`src/rtl/cnt_dn_if.sv`:
```
// rtl/cnt_dn_if.sv - control/status bundle for the cnt_dn down counter
//
// Purpose: groups the counter's command inputs and status outputs so the
// counter and whatever drives it share one typed connection.
// Signals:
//   en        count enable (one decrement per enabled cycle)
//   load      load strobe, wins over en
//   load_val  value captured on load
//   out       current count, registered
//   out_pulse one-cycle strobe on the first cycle out equals MATCH
//   zero      high while out == 0
//   busy      high while the counter is in RUN
// Modports: master drives commands and reads status; slave is the counter.

interface cnt_dn_if #(
  parameter int WIDTH = 8
);
  logic             en;
  logic             load;
  logic [WIDTH-1:0] load_val;
  logic [WIDTH-1:0] out;
  logic             out_pulse;
  logic             zero;
  logic             busy;

  modport master (
    output en, load, load_val,
    input  out, out_pulse, zero, busy
  );

  modport slave (
    input  en, load, load_val,
    output out, out_pulse, zero, busy
  );
endinterface

```
`src/rtl/cnt_dn.sv`:
```
// rtl/cnt_dn.sv - loadable down counter with match pulse and terminal count
//
// Purpose: counts from the loaded (or reset) value toward zero, strobes
// out_pulse the first cycle the count equals MATCH, and at zero either
// reloads the last loaded value (AUTO_RELOAD=1) or halts (AUTO_RELOAD=0).
// Ports:
//   clk  sole clock, rising edge
//   rst  synchronous active-low reset
//   bus  cnt_dn_if slave: en, load, load_val in; out, out_pulse, zero, busy out
// Priority at an edge: rst > load > en.

module cnt_dn #(
  parameter int               WIDTH       = 8,
  parameter logic [WIDTH-1:0] MATCH       = WIDTH'(55),
  parameter int               AUTO_RELOAD = 1
) (
  input  logic     clk,
  input  logic     rst,
  cnt_dn_if.slave  bus
);

  typedef enum logic {
    RUN  = 1'b0,
    HOLD = 1'b1
  } state_t;

  localparam logic [WIDTH-1:0] ONE = {{(WIDTH-1){1'b0}}, 1'b1};

  state_t           state_q, state_d;
  logic [WIDTH-1:0] out_q, out_d;
  logic [WIDTH-1:0] reload_r, reload_d;
  logic             match_d;
  logic             at_match;
  logic             at_zero;

  assign at_match = (out_q == MATCH);
  assign at_zero  = (out_q == '0);

  always_comb begin
    state_d  = state_q;
    out_d    = out_q;
    reload_d = reload_r;
    if (bus.load) begin
      out_d    = bus.load_val;
      reload_d = bus.load_val;
      state_d  = RUN;
    end else begin
      case (state_q)
        RUN: begin
          if (bus.en) begin
            if (!at_zero) begin
              out_d = out_q - ONE;
            end else if (AUTO_RELOAD != 0) begin
              // Terminal count: restart the lap from the last loaded value.
              out_d = reload_r;
            end else begin
              state_d = HOLD;
            end
          end
        end
        HOLD: begin
          // Parked at zero; only load or reset leave this state.
          state_d = HOLD;
        end
        default: state_d = RUN;
      endcase
    end
  end

  always_ff @(posedge clk) begin
    if (!rst) begin
      out_q    <= '1;
      reload_r <= '1;
      state_q  <= RUN;
      match_d  <= 1'b0;
    end else begin
      out_q    <= out_d;
      reload_r <= reload_d;
      state_q  <= state_d;
      // Remembers whether MATCH was already showing, so a held or
      // re-loaded MATCH value does not strobe again.
      match_d  <= at_match;
    end
  end

  assign bus.out       = out_q;
  assign bus.out_pulse = at_match & ~match_d;
  assign bus.zero      = at_zero;
  assign bus.busy      = (state_q == RUN);

endmodule

```
`src/flat_wrapper.sv`:
```
// flat-port wrapper written by rule: the top's interface ports become plain ports
module cnt_dn_flat 
#(
  parameter int               WIDTH       = 8,
  parameter logic [WIDTH-1:0] MATCH       = WIDTH'(55),
  parameter int               AUTO_RELOAD = 1
)
  (clk, rst, bus_en, bus_load, bus_load_val, bus_out, bus_out_pulse, bus_zero, bus_busy);
  cnt_dn_if #(.WIDTH(WIDTH)) bus_i ();
  input  logic clk;
  input  logic rst;
  input wire logic [$bits(bus_i.en)-1:0] bus_en;
  input wire logic [$bits(bus_i.load)-1:0] bus_load;
  input wire logic [$bits(bus_i.load_val)-1:0] bus_load_val;
  output wire logic [$bits(bus_i.out)-1:0] bus_out;
  output wire logic [$bits(bus_i.out_pulse)-1:0] bus_out_pulse;
  output wire logic [$bits(bus_i.zero)-1:0] bus_zero;
  output wire logic [$bits(bus_i.busy)-1:0] bus_busy;
  assign bus_i.en = bus_en;
  assign bus_i.load = bus_load;
  assign bus_i.load_val = bus_load_val;
  assign bus_out = bus_i.out;
  assign bus_out_pulse = bus_i.out_pulse;
  assign bus_zero = bus_i.zero;
  assign bus_busy = bus_i.busy;
  cnt_dn #(.WIDTH(WIDTH), .MATCH(MATCH), .AUTO_RELOAD(AUTO_RELOAD)) u_core (.clk(clk), .rst(rst), .bus(bus_i));
endmodule
```
`config.mk`:
```
export PLATFORM = asap7
export DESIGN_NAME = cnt_dn_flat
export DESIGN_NICKNAME = d
export VERILOG_FILES = /design/src/rtl/cnt_dn_if.sv /design/src/rtl/cnt_dn.sv /design/src/flat_wrapper.sv
export SDC_FILE = /design/constraint.sdc
export NUM_CORES = 1
export LEC_CHECK = 0
export BUFFER_PORTS_ARGS = -buffer_cell BUFx2_ASAP7_75t_R
export CORE_UTILIZATION = 37
export CORNER = TC
export DETAILED_ROUTE_END_ITERATION = 7
export PLACE_DENSITY = 0.65
export SLEW_MARGIN = 15
export SYNTH_ARGS = -nofsm -noshare
export SYNTH_HDL_FRONTEND = slang
export SYNTH_SLANG_ARGS = --single-unit
```
`constraint.sdc`:
```
# times in ps, capacitances in fF
create_clock -name clk -period 180 [get_ports clk]
set_input_delay 18 -clock clk [delete_from_list [all_inputs] [get_ports clk]]
set_output_delay 18 -clock clk [all_outputs]
set_load 1 [all_outputs]
```
### Word level (Yosys, flattened, before mapping)

Index checks and enable logic that the tools add are counted.

* output and inout bits: 11
* input port bits: 12
* register bits after elaboration: 18

* mux-type cells: 5
* bitwise operators: 4
* equality and inequality tests: 2
* add/subtract/negate cells: 1
* reduce and logical (&&, ||, !) cells: 4

Operator list (number)
* 8-bit two-way mux: 4
* 8-bit by 6-bit == test with 1-bit output, second input constant: 1
* 8-bit logical NOT: 1
* 8-bit by 1-bit subtractor with 8-bit output, second input constant: 1
* 1-bit inverter: 3
* 2-bit inequality test, second input constant: 1
* 2-bit AND reduction: 1
* 2-bit nonzero test: 1
* 2-bit OR reduction: 1
* 1-bit bitwise AND: 1
* 1-bit two-way mux: 1

### Longest topological paths before layout

Gate-level depths: netlist (run 1).

* depth after elaboration: 5
* mapped depth: 5
* gate-level depth less buffers: 3

### Worst setup path after synthesis (run 1)

No wires, ideal clock.

* kind: flip-flop to flip-flop
* start point: register u_core.out_q[2], in the netlist u_core.bus.out[2]
* end point: register u_core.out_q[6], in the netlist u_core.bus.out[6]
* path slack: -28.1 ps
* library setup time: 20.3 ps
* clock period less this slack: 208.1 ps
* data arrival time: 187.8 ps
* stages on the path, launching flop included: 5
* path buffers: 1
* path through: DFFHQNx1 -> AND4x1 -> BUFx6f -> AND4x1 -> AO221x2

* longest elaborated chain between the ends: 5
* elaborated cells on any way between the ends: 6
* those cells by class: 1 x add/sub; 4 x mux; 1 x reduce/logical

RTL lines
* start: declaration: line cnt_dn.sv:30 `logic [WIDTH-1:0] out_q, out_d;`
* start signal: assignment: line cnt_dn.sv:77 `out_q <= out_d;`
* 8-bit by 1-bit subtractor with 8-bit output / 8-bit logical NOT (equally long branches): line cnt_dn.sv:52, cnt_dn.sv:37
* 8-bit two-way mux *: line cnt_dn.sv:51 `if (!at_zero) begin`
* 8-bit two-way mux *: line cnt_dn.sv:50 `if (bus.en) begin`
* 8-bit two-way mux *: line cnt_dn.sv:48 `case (state_q)`
* 8-bit two-way mux *: line cnt_dn.sv:43 `if (bus.load) begin`

Mark *: on every way between the ends. The rest lies on a longest branch, timed or not. The select of a mux whose other input is x is not followed.
A chain may end at the register's enable or synchronous reset.

### Worst setup path after layout (run 1)

* start point: register u_core.out_q[1], in the netlist u_core.bus.out[1]
* end point: output bus_out_pulse

* longest elaborated chain between the ends: 2

RTL lines
* 8-bit by 6-bit == test with 1-bit output: line cnt_dn.sv:36 `assign at_match = (out_q == MATCH);`
* 1-bit bitwise AND: line cnt_dn.sv:87 `assign bus.out_pulse = at_match & ~match_d;`
* end: declaration: line flat_wrapper.sv:16 `output wire logic [$bits(bus_i.out_pulse)-1:0] bus_out_pulse;`

No other way between the ends.

==> results of run 1 <==
-- registers in the layout, summed over array words and instances, names as in the netlist --
name	count
u_core.bus.out	8
u_core.reload_r	8
u_core.match_d	1
-- worst paths after layout --
kind | to | slack, ps | from | depth (start not counted)
setup / recovery | bus_out_pulse | -56 | u_core.bus.out[1] | 5
hold / removal | u_core.reload_r[2] | 6 | bus_load_val[2] | 4
setup reg to reg | u_core.bus.out[7] | -21 | u_core.bus.out[1] | 5
hold reg to reg | u_core.reload_r[2] | 66 | u_core.reload_r[2] | 2
-- cell type report --
type                       instances  area [um^2]
fill                             216        18.63
tap                               46        1.341
sequential                        17        4.957
tie                                1      0.04374
timing repair buffer              51        4.680
clock buffer                       4       0.4228
multi-input combinational         80        8.835
inverter                          19       0.9914
-- synthesized netlist by cell type, types with 2 or more instances --
master	n
OR5x1	3
INVx1	19
AND2x2	7
AND3x1	4
OAI21x1	3
AO21x1	8
DFFHQNx1	17
OA211x2	5
BUFx2	7
AND5x1	2
AO221x1	3
OR2x2	3
AO31x2	2
NAND2x1	14
XNOR2x2	2
OR3x1	5
AND4x1	5
NOR2x1	6
NAND3x1	2
BUFx6f	3
-- power by group --
| part | internal (W) | switching [W] |
|---|---|---|
| clock network | 0.0000404 | 0.0000381 |
| registers | 0.000118 | 0.00000526 |
| logic | 0.0000437 | 0.0000362 |
-- routing by layer --
metal  track usage [%]  vias to the layer above
M3               12.23                       60
M1                   -                      517
M4               2.281                       17
M6                   0                        0
M2               13.10                      670
M5               2.647                        0
M7                   0                        -
-- logic make-up (layout without fill, tap and decap cells) --
family	after synthesis	after routing	share of synthesized area, %
xor+xnor	3	3	3.122
simple gates	52	52	31.98
other cells	1	1	0.2838
compound gates	25	25	20.91
flops	17	17	32.17
buf+inv	29	74	11.54
-- through the flow --
step,instance area (um^2),setup slack [ps]
after floorplan,15.48,-28.11
after global placement,19.41,-10.54
after detailed placement,19.41,-13.17
after CTS,21.20,-57.22
after global routing,21.27,-63.52
final,21.27,-56.31
-- cell usage in the layout, fill, tap and decap left out --
cell type,Yosys,final
BUFx3,0,31
DFFHQNx1,17,17
BUFx2,7,16
NAND2x1,14,14
INVx1,19,13
AO21x1,8,8
BUFx6f,3,7
AND2x2,7,6
NOR2x1,6,6
OA211x2,5,5
OR3x1,5,5
AND3x1,4,4
AND4x1,5,4
INVx2,0,3
OR2x2,3,3
OR5x1,3,3
AO221x1,3,3
OAI21x1,3,3
INVx4,0,2
AND5x1,2,2
XNOR2x2,2,2
AO31x2,2,2
INVx3,0,1
AND4x2,0,1
AND2x4,0,1
NAND3x2,0,1
AOI21x1,1,1
AO221x2,1,1
AOI211x1,1,1
NAND3x1,2,1
OR3x2,1,1
AO211x2,1,1
XOR2x2,1,1
TIEHIx1,1,1
BUFx10,0,1
-- timing repair --
action	in CTS	in global routing
pin swaps	4	6
setup buffers	8	4
setup endpoints to repair	14	17
resized for setup	25	4
-- worst min-delay path, cell delays in order --
cell and delay, ps:
BUFx2 15, INVx1 10, NAND2x1 8, AO21x1 20
==> flow_metrics.tcl, run 1 <==
set metrics [dict create \
    drt_wl_total_um 323 \
    critPathMaxFanout 2 \
    clk_pin_slew_worst_paths_ps 33 \
    m3_length_um 150 \
    cp.required_ps 162 \
    power.total_w 0.0002819 \
    setup_slack_ps -56.31 \
    htreeDepth 1 \
    whs_ps 6.426 \
    grt_first_pass_wirelength_um 536 \
    m2_length_um 128 \
    die_h_um 8.453 \
    hold_viol 0 \
    numPlacedInstances 205 \
    drive_gt1_share_pct 50.00 \
    maxSlewHeadroom_pct 79.70 \
    ir_drop_mv 4.814 \
    overflow 0 \
    period_share_pct 131.3 \
    startpoint_type "flip-flop" \
    yosys_register_bits 17 \
    powerDensity_nw_per_um2 13250 \
    dieArea_um2 71.45 \
    drt_iter0_drc 29 \
    path_class "flip-flop to primary output" \
    yosysSeqAreaShare_pct 32.17 \
    synth_top_area_share_pct 32.17 \
    track_usage_pct 6.185 \
    portBuffers 21 \
    clockRootBuffer "BUFx2" \
    fin_cells 218 \
    slew_violations 0 \
    p_leak_nw 19.14 \
    drc_errors 0 \
    post_drt_wl_per_cell_um 1.482 \
    synth_flop_cell "DFFHQNx1" \
    ios 23 \
    status "complete, but fails checks" \
    violations "negative setup slack" \
    tightest_slew_ps 64.96 \
    tritoncts "done" \
    place_congestion 0.4583 \
    viasPerCell 5.798 \
    min-delay-path-class "primary input to flip-flop" \
    nNetsFinal 185 \
    clk_latency_ps 46 \
    dr.pass1.iters 3 \
    dp.final_hpwl_um 250.9 \
    core_area_um2 39.91 \
    synth_area_per_cell_um2 0.1213 \
    syn2layout_area_growth_pct 38.03 \
    synthArstFlopShare_pct 0 \
    max_freq_mhz 4232 \
    critPathMostFrequentCell "BUFx3" \
    finalCriticalPeriod_ps 236.3 \
    clk_path_buf_depth 2 \
    rsz0062_at_grt "yes" \
    finClkSkew_ps 4.141 \
    diodes 0 \
    critPathSlowestCell "DFFHQNx1" \
    grt_pass1_vias 1244 \
    synthTopCellsByArea "DFFHQNx1, NAND2x1, INVx1" \
    cts_hold_buf 0 \
    critical_path.cell_chain "BUFx3, NOR2x1, AND5x1, AND2x2, BUFx3" \
    ys_warn_count 1 \
    finalSetupTns_ps -251.4 \
    synthCells 127 \
    critPathBufInv 2 \
    numClockSinks 17 \
    critPathMaxStageDelay_ps 59 \
    placementRows 23 \
    dr.max_layer_used "M5" \
    synth_cell_types 27 \
    critical-path-top-delay-family "simple AND/OR/NAND/NOR gates" \
    initial_core_util_pct 38.62 \
    end_kind "primary output" \
    ant_nets 0 \
    final_util_pct 53.31 \
    synth_fp_nets 139 \
    route.m4.wl_um 28 \
    die_x_um 8.453 \
    grt_max_degree 11 \
    crit_arrival_ps 218 \
    synth_area_leader_cell "DFFHQNx1" \
    setup_viol 16 \
    netlist_area_um2 15.41 \
    drv_cap 0 \
    cts_buffers 3 \
    vias 1264 \
]
(Power assumes the default switching activity.)
==> run 2, diff against run 1 <==
--- a/config.mk
+++ b/config.mk
@@ -6,10 +6,13 @@
 export NUM_CORES = 1
 export LEC_CHECK = 0
 export BUFFER_PORTS_ARGS = -buffer_cell BUFx2_ASAP7_75t_R
+export CORE_ASPECT_RATIO = 0.5
 export CORE_UTILIZATION = 37
 export CORNER = TC
+export CTS_CLUSTER_DIAMETER = 10
 export DETAILED_ROUTE_END_ITERATION = 7
 export PLACE_DENSITY = 0.65
+export RECOVER_POWER = 50
 export SLEW_MARGIN = 15
 export SYNTH_ARGS = -nofsm -noshare
 export SYNTH_HDL_FRONTEND = slang
==> run 2 against run 1 <==
Net effect: the run still ends with negative setup slack unresolved; combinational power decreased by 2%; power fell by 7.3%; via count grew 0.16%; critical path depth unchanged; cell count down 6.0%.
==> flow_metrics.tcl, run 2 (synthesis results as in run 1) <==
set metrics [dict create \
    drv_cap 0 \
    overflow 0 \
    nNetsFinal 186 \
    maxSlewHeadroom_pct 76.09 \
    tightest_slew_ps 76.52 \
    fin_cells 205 \
    min-delay-path-class "primary input to flip-flop" \
    htreeDepth 1 \
    setup_viol 14 \
    startpoint_type "flip-flop" \
    period_share_pct 133.7 \
    track_usage_pct 5.908 \
    die_h_um 6.564 \
    drt_iter0_drc 38 \
    finalCriticalPeriod_ps 240.6 \
    m3_length_um 144 \
    critPathMaxStageDelay_ps 59 \
    tritoncts "done" \
    critPathMostFrequentCell "BUFx3" \
    cp.required_ps 162 \
    final_cell_mix "BUFx3, BUFx2, DFFHQNx1" \
    powerDensity_nw_per_um2 12430 \
    clk_latency_ps 45 \
    grt_pass1_vias 1222 \
    drt_wl_total_um 331 \
    core_area_um2 39.19 \
    vias 1266 \
    numClockSinks 17 \
    portBuffers 21 \
    critPathMaxFanout 2 \
    critPathBufInv 2 \
    die_x_um 11.13 \
    critPathSlowestCell "DFFHQNx1" \
    status "complete, but fails checks" \
    fin_area_um2 21.02 \
    clk_path_buf_depth 2 \
    drc_errors 0 \
    dp.final_hpwl_um 236.6 \
    path_class "flip-flop to primary output" \
    critical_path.cell_chain "BUFx3, NOR2x1, AND5x1, AND2x2, BUFx3" \
    setup_slack_ps -60.64 \
    clockRootBuffer "BUFx2" \
    p_leak_nw 19.48 \
    grt_max_degree 16 \
    n_fill_cell 188 \
    critical-path-top-delay-family "simple AND/OR/NAND/NOR gates" \
    route.m4.wl_um 23 \
    hold_viol 0 \
    violations "negative setup slack" \
    grt_first_pass_wirelength_um 536 \
    cts_hold_buf 0 \
    placementRows 16 \
    post_drt_wl_per_cell_um 1.615 \
    dr.pass1.iters 4 \
    finalSetupTns_ps -332.4 \
    syn2layout_area_growth_pct 36.42 \
    place_area_um2 18.53 \
    slew_violations 0 \
    place_congestion 0.5365 \
    finClkSkew_ps 3.057 \
    clk_pin_slew_worst_paths_ps 31 \
    cts_buffers 3 \
    ios 23 \
    max_freq_mhz 4156 \
    crit_arrival_ps 223 \
    drive_gt1_share_pct 50.87 \
    m2_length_um 143 \
    pre_cts_slack_ps -15.12 \
    numPlacedInstances 187 \
    end_kind "primary output" \
    viasPerCell 6.176 \
    ir_drop_mv 2.998 \
    rsz0062_at_grt "yes" \
    initial_core_util_pct 39.32 \
    ant_nets 0 \
    diodes 0 \
    dieArea_um2 73.04 \
    final_common_cell "BUFx3" \
]
run 2: layer usage:
| layer | track usage (%) | share of wire (%) | vias to the layer above |
|---|---|---|---|
| M1 | - | - | 519 |
| M2 | 12.88 | 43 | 660 |
| M3 | 11.49 | 44 | 70 |
| M4 | 1.990 | 6.9 | 17 |
| M5 | 2.488 | 6.0 | 0 |
| M6 | 0 | 0 | 0 |
| M7 | 0 | 0 | - |
run 2: worst reg2reg max path, stage delays in order, from the launching register on:
cell      delay [ps]
DFFHQNx1          60
AND4x2            43
BUFx3             21
BUFx6f            17
BUFx3             19
AND2x2            19
AO221x1           26
run 2: final timing paths:
path | from | endpoint | slack, ps | cells past startpoint
setup reg to reg | u_core.bus.out[2] | u_core.bus.out[7] | -37 | 6
hold reg to reg | u_core.reload_r[3] | u_core.reload_r[3] | 66 | 2
hold / removal | bus_load_val[2] | u_core.reload_r[2] | 7 | 4
setup / recovery | u_core.bus.out[2] | bus_out_pulse | -61 | 5
run 2: metrics by stage:
step | hold slack, ps | total power (W) | util (%)
5_1_grt | 5.984 | 0.0002690 | 53.65
3_5_place_dp | 60.21 | 0.0001925 | 47.28
4_1_cts | 5.868 | 0.0002597 | 52.79
2_1_floorplan | 25.02 | 0.0001740 | -
3_3_place_gp | 59.92 | 0.0001924 | 47.28
6_report | 6.516 | 0.0002614 | 53.65
run 2: power by group:
part / internal (W) / switching [W]
registers: 0.000118 / 0.00000509
logic: 0.0000421 / 0.0000365
clock network: 0.0000227 / 0.0000366
run 2: what timing repair did:
action	in CTS	in global routing
endpoints found under the setup margin	16	17
pin swaps	4	4
gates resized for setup	19	12
setup buffers	13	3
run 2: cell type report:
type | count | area [um^2] | area share [%]
tap | 32 | 0.9331 | 4.438
tie | 1 | 0.04374 | 0.2080
sequential | 17 | 4.972 | 23.65
timing repair buffer | 52 | 4.753 | 22.61
clock buffer | 4 | 0.2916 | 1.387
inverter | 19 | 0.9623 | 4.577
multi-input combinational | 80 | 9.069 | 43.13
==> run 3, diff against run 2 <==
--- a/config.mk
+++ b/config.mk
@@ -6,12 +6,12 @@
 export NUM_CORES = 1
 export LEC_CHECK = 0
 export BUFFER_PORTS_ARGS = -buffer_cell BUFx2_ASAP7_75t_R
-export CORE_ASPECT_RATIO = 0.5
-export CORE_UTILIZATION = 37
+export CORE_MARGIN = 1.5
+export CORE_UTILIZATION = 50
 export CORNER = TC
 export CTS_CLUSTER_DIAMETER = 10
 export DETAILED_ROUTE_END_ITERATION = 7
-export PLACE_DENSITY = 0.65
+export PLACE_DENSITY = 0.81
 export RECOVER_POWER = 50
 export SLEW_MARGIN = 15
 export SYNTH_ARGS = -nofsm -noshare
==> run 3 against run 2 <==
Net effect: the run still ends with negative setup slack unresolved; first-iteration DRC count is 2.6% higher; power increased by 2.6%; via count is 5.3% higher; sequential power is essentially flat; global-route usage is 0.18 points lower; worst setup slack gained 4.7 ps; clock skew increased by 0.36 ps; cell count up 4.9%; worst hold slack gained 0.67 ps; critical path type unchanged; largest cell class unchanged; largest power group unchanged.
==> flow_metrics.tcl, run 3 (synthesis results as in run 1) <==
set metrics [dict create \
    post_drt_wl_per_cell_um 1.591 \
    crit_end "bus_out_pulse" \
    setup_viol 15 \
    startpoint_type "flip-flop" \
    viasPerCell 6.200 \
    drc_errors 0 \
    initial_core_util_pct 51.81 \
    maxSlewHeadroom_pct 79.36 \
    dieArea_um2 73.12 \
    critPathMaxStageDelay_ps 78 \
    multi_input_area_um2 9.010 \
    m3_length_um 170 \
    finClkSkew_ps 3.421 \
    critPathBufInv 2 \
    numPlacedInstances 197 \
    slew_violations 0 \
    r2r_start "u_core.bus.out[0]" \
    powerDensity_nw_per_um2 12340 \
    htreeDepth 1 \
    p_leak_nw 20.24 \
    critical-path-top-delay-family "flip-flops" \
    crit_path_start "u_core.bus.out[4]" \
    critPathMaxFanout 6 \
    critical_path.cell_chain "INVx2, AND5x2, AND2x2, BUFx3" \
    power.total_w 0.0002682 \
    crit_arrival_ps 218 \
    rsz0062_at_grt "yes" \
    ir_drop_mv 8.325 \
    cts_buffers 3 \
    portBuffers 21 \
    rr_endpoint "u_core.bus.out[1]" \
    ios 23 \
    diodes 0 \
    end_kind "primary output" \
    r2r_slack_ps -21 \
    placementRows 20 \
    clk_latency_ps 45 \
    overflow 0 \
    dp.final_hpwl_um 256.2 \
    n_fill_cell 144 \
    r2r_cells 6 \
    violations "negative setup slack" \
    nNetsFinal 188 \
    setup_slack_ps -55.94 \
    status "complete, but fails checks" \
    drt_wl_total_um 342 \
    path_class "flip-flop to primary output" \
    final_common_cell "BUFx3" \
    route.m4.wl_um 31 \
    dr.pass1.iters 4 \
    tritoncts "done" \
    finalCriticalPeriod_ps 235.9 \
    grt_first_pass_wirelength_um 563 \
    m2_length_um 121 \
    grt_pass1_vias 1231 \
    grt_max_degree 12 \
    clk_pin_slew_worst_paths_ps 31 \
    syn2layout_area_growth_pct 41.06 \
    min-delay-path-class "primary input to flip-flop" \
    die_x_um 8.551 \
    track_usage_pct 5.732 \
    die_h_um 8.551 \
    regArea_um2 4.972 \
    drt_iter0_drc 39 \
    drv_cap 0 \
    clockRootBuffer "BUFx2" \
    ant_nets 0 \
    final_cell_mix "BUFx3, BUFx2, DFFHQNx1" \
    max_freq_mhz 4238 \
    core_area_um2 29.74 \
    place_congestion 0.4737 \
    numClockSinks 17 \
    cp.depth 4 \
    drive_gt1_share_pct 53.14 \
    whs_path_depth 4 \
    period_share_pct 131.1 \
    clk_path_buf_depth 2 \
    critPathSlowestCell "DFFHQNx2" \
    fin_cells 215 \
    vias 1333 \
    tightest_slew_ps 66.06 \
    cp.required_ps 162 \
    hold_viol 0 \
]
==> run 3: worst min-delay path by stage <==
stage | endpoint | from | slack [ps]
2_1_floorplan | u_core.match_d | rst | 25
3_3_place_gp | u_core.reload_r[1] | bus_load_val[1] | 60
3_5_place_dp | u_core.reload_r[1] | bus_load_val[1] | 60
4_1_cts | u_core.reload_r[6] | bus_load_val[6] | 8
5_1_grt | u_core.reload_r[6] | bus_load_val[6] | 6
6_report | u_core.reload_r[6] | bus_load_val[6] | 7
==> run 3: repair_timing <==
| item | 4_1_cts | 5_1_grt |
|---|---|---|
| setup endpoints to repair | 14 | 18 |
| resized for setup | 25 | 16 |
| setup buffers | 10 | 5 |
| pin swaps | 7 | 11 |
| hold buffers | 0 | 0 |
==> run 3: power by group <==
part           total (W)  switching, W  internal, W
Sequential      0.000124    0.00000567     0.000118
Clock          0.0000587     0.0000360    0.0000227
Combinational  0.0000854     0.0000381    0.0000473
Total           0.000268     0.0000797     0.000188
==> run 3: routing by layer <==
metal	track usage, %	share of wire (%)
M2	11.73	35
M3	11.59	50
M4	1.839	9.1
M5	2.692	5.3
M6	0	0
M7	0	0
==> run 3: cell type report <==
class,instances,area share [%]
Inverter,19,4.695
Sequential cell,17,22.87
Tap cell,40,5.366
Tie cell,1,0.2012
Timing Repair Buffer,54,24.08
Multi-Input combinational cell,80,41.45
Clock buffer,4,1.341
==> run 3: worst reg2reg max path, delay by kind of cell, from the launching register on <==
kind,cells,stage delay [ps]
buffers and inverters,3,63
DFF,1,59
and+or+nand+nor,1,32
xor gates and xnor gates,1,25
AOI/OAI and AO/OA,1,14
==> run 3: stage by stage <==
step / hold slack (ps) / TNS (ps) / util, % / area [um^2] / setup WS, ps
floorplan: 25.02 / -71.14 / - / 15.48 / -28.11
global placement: 60.05 / -34.93 / 63.87 / 19.00 / -10.15
detailed placement: 60.17 / -50.33 / 63.87 / 19.00 / -11.79
CTS: 7.555 / -278.9 / 69.41 / 20.65 / -57.71
global route: 5.856 / -368.3 / 73.09 / 21.74 / -63.74
finish: 7.188 / -269.4 / 73.09 / 21.74 / -55.94
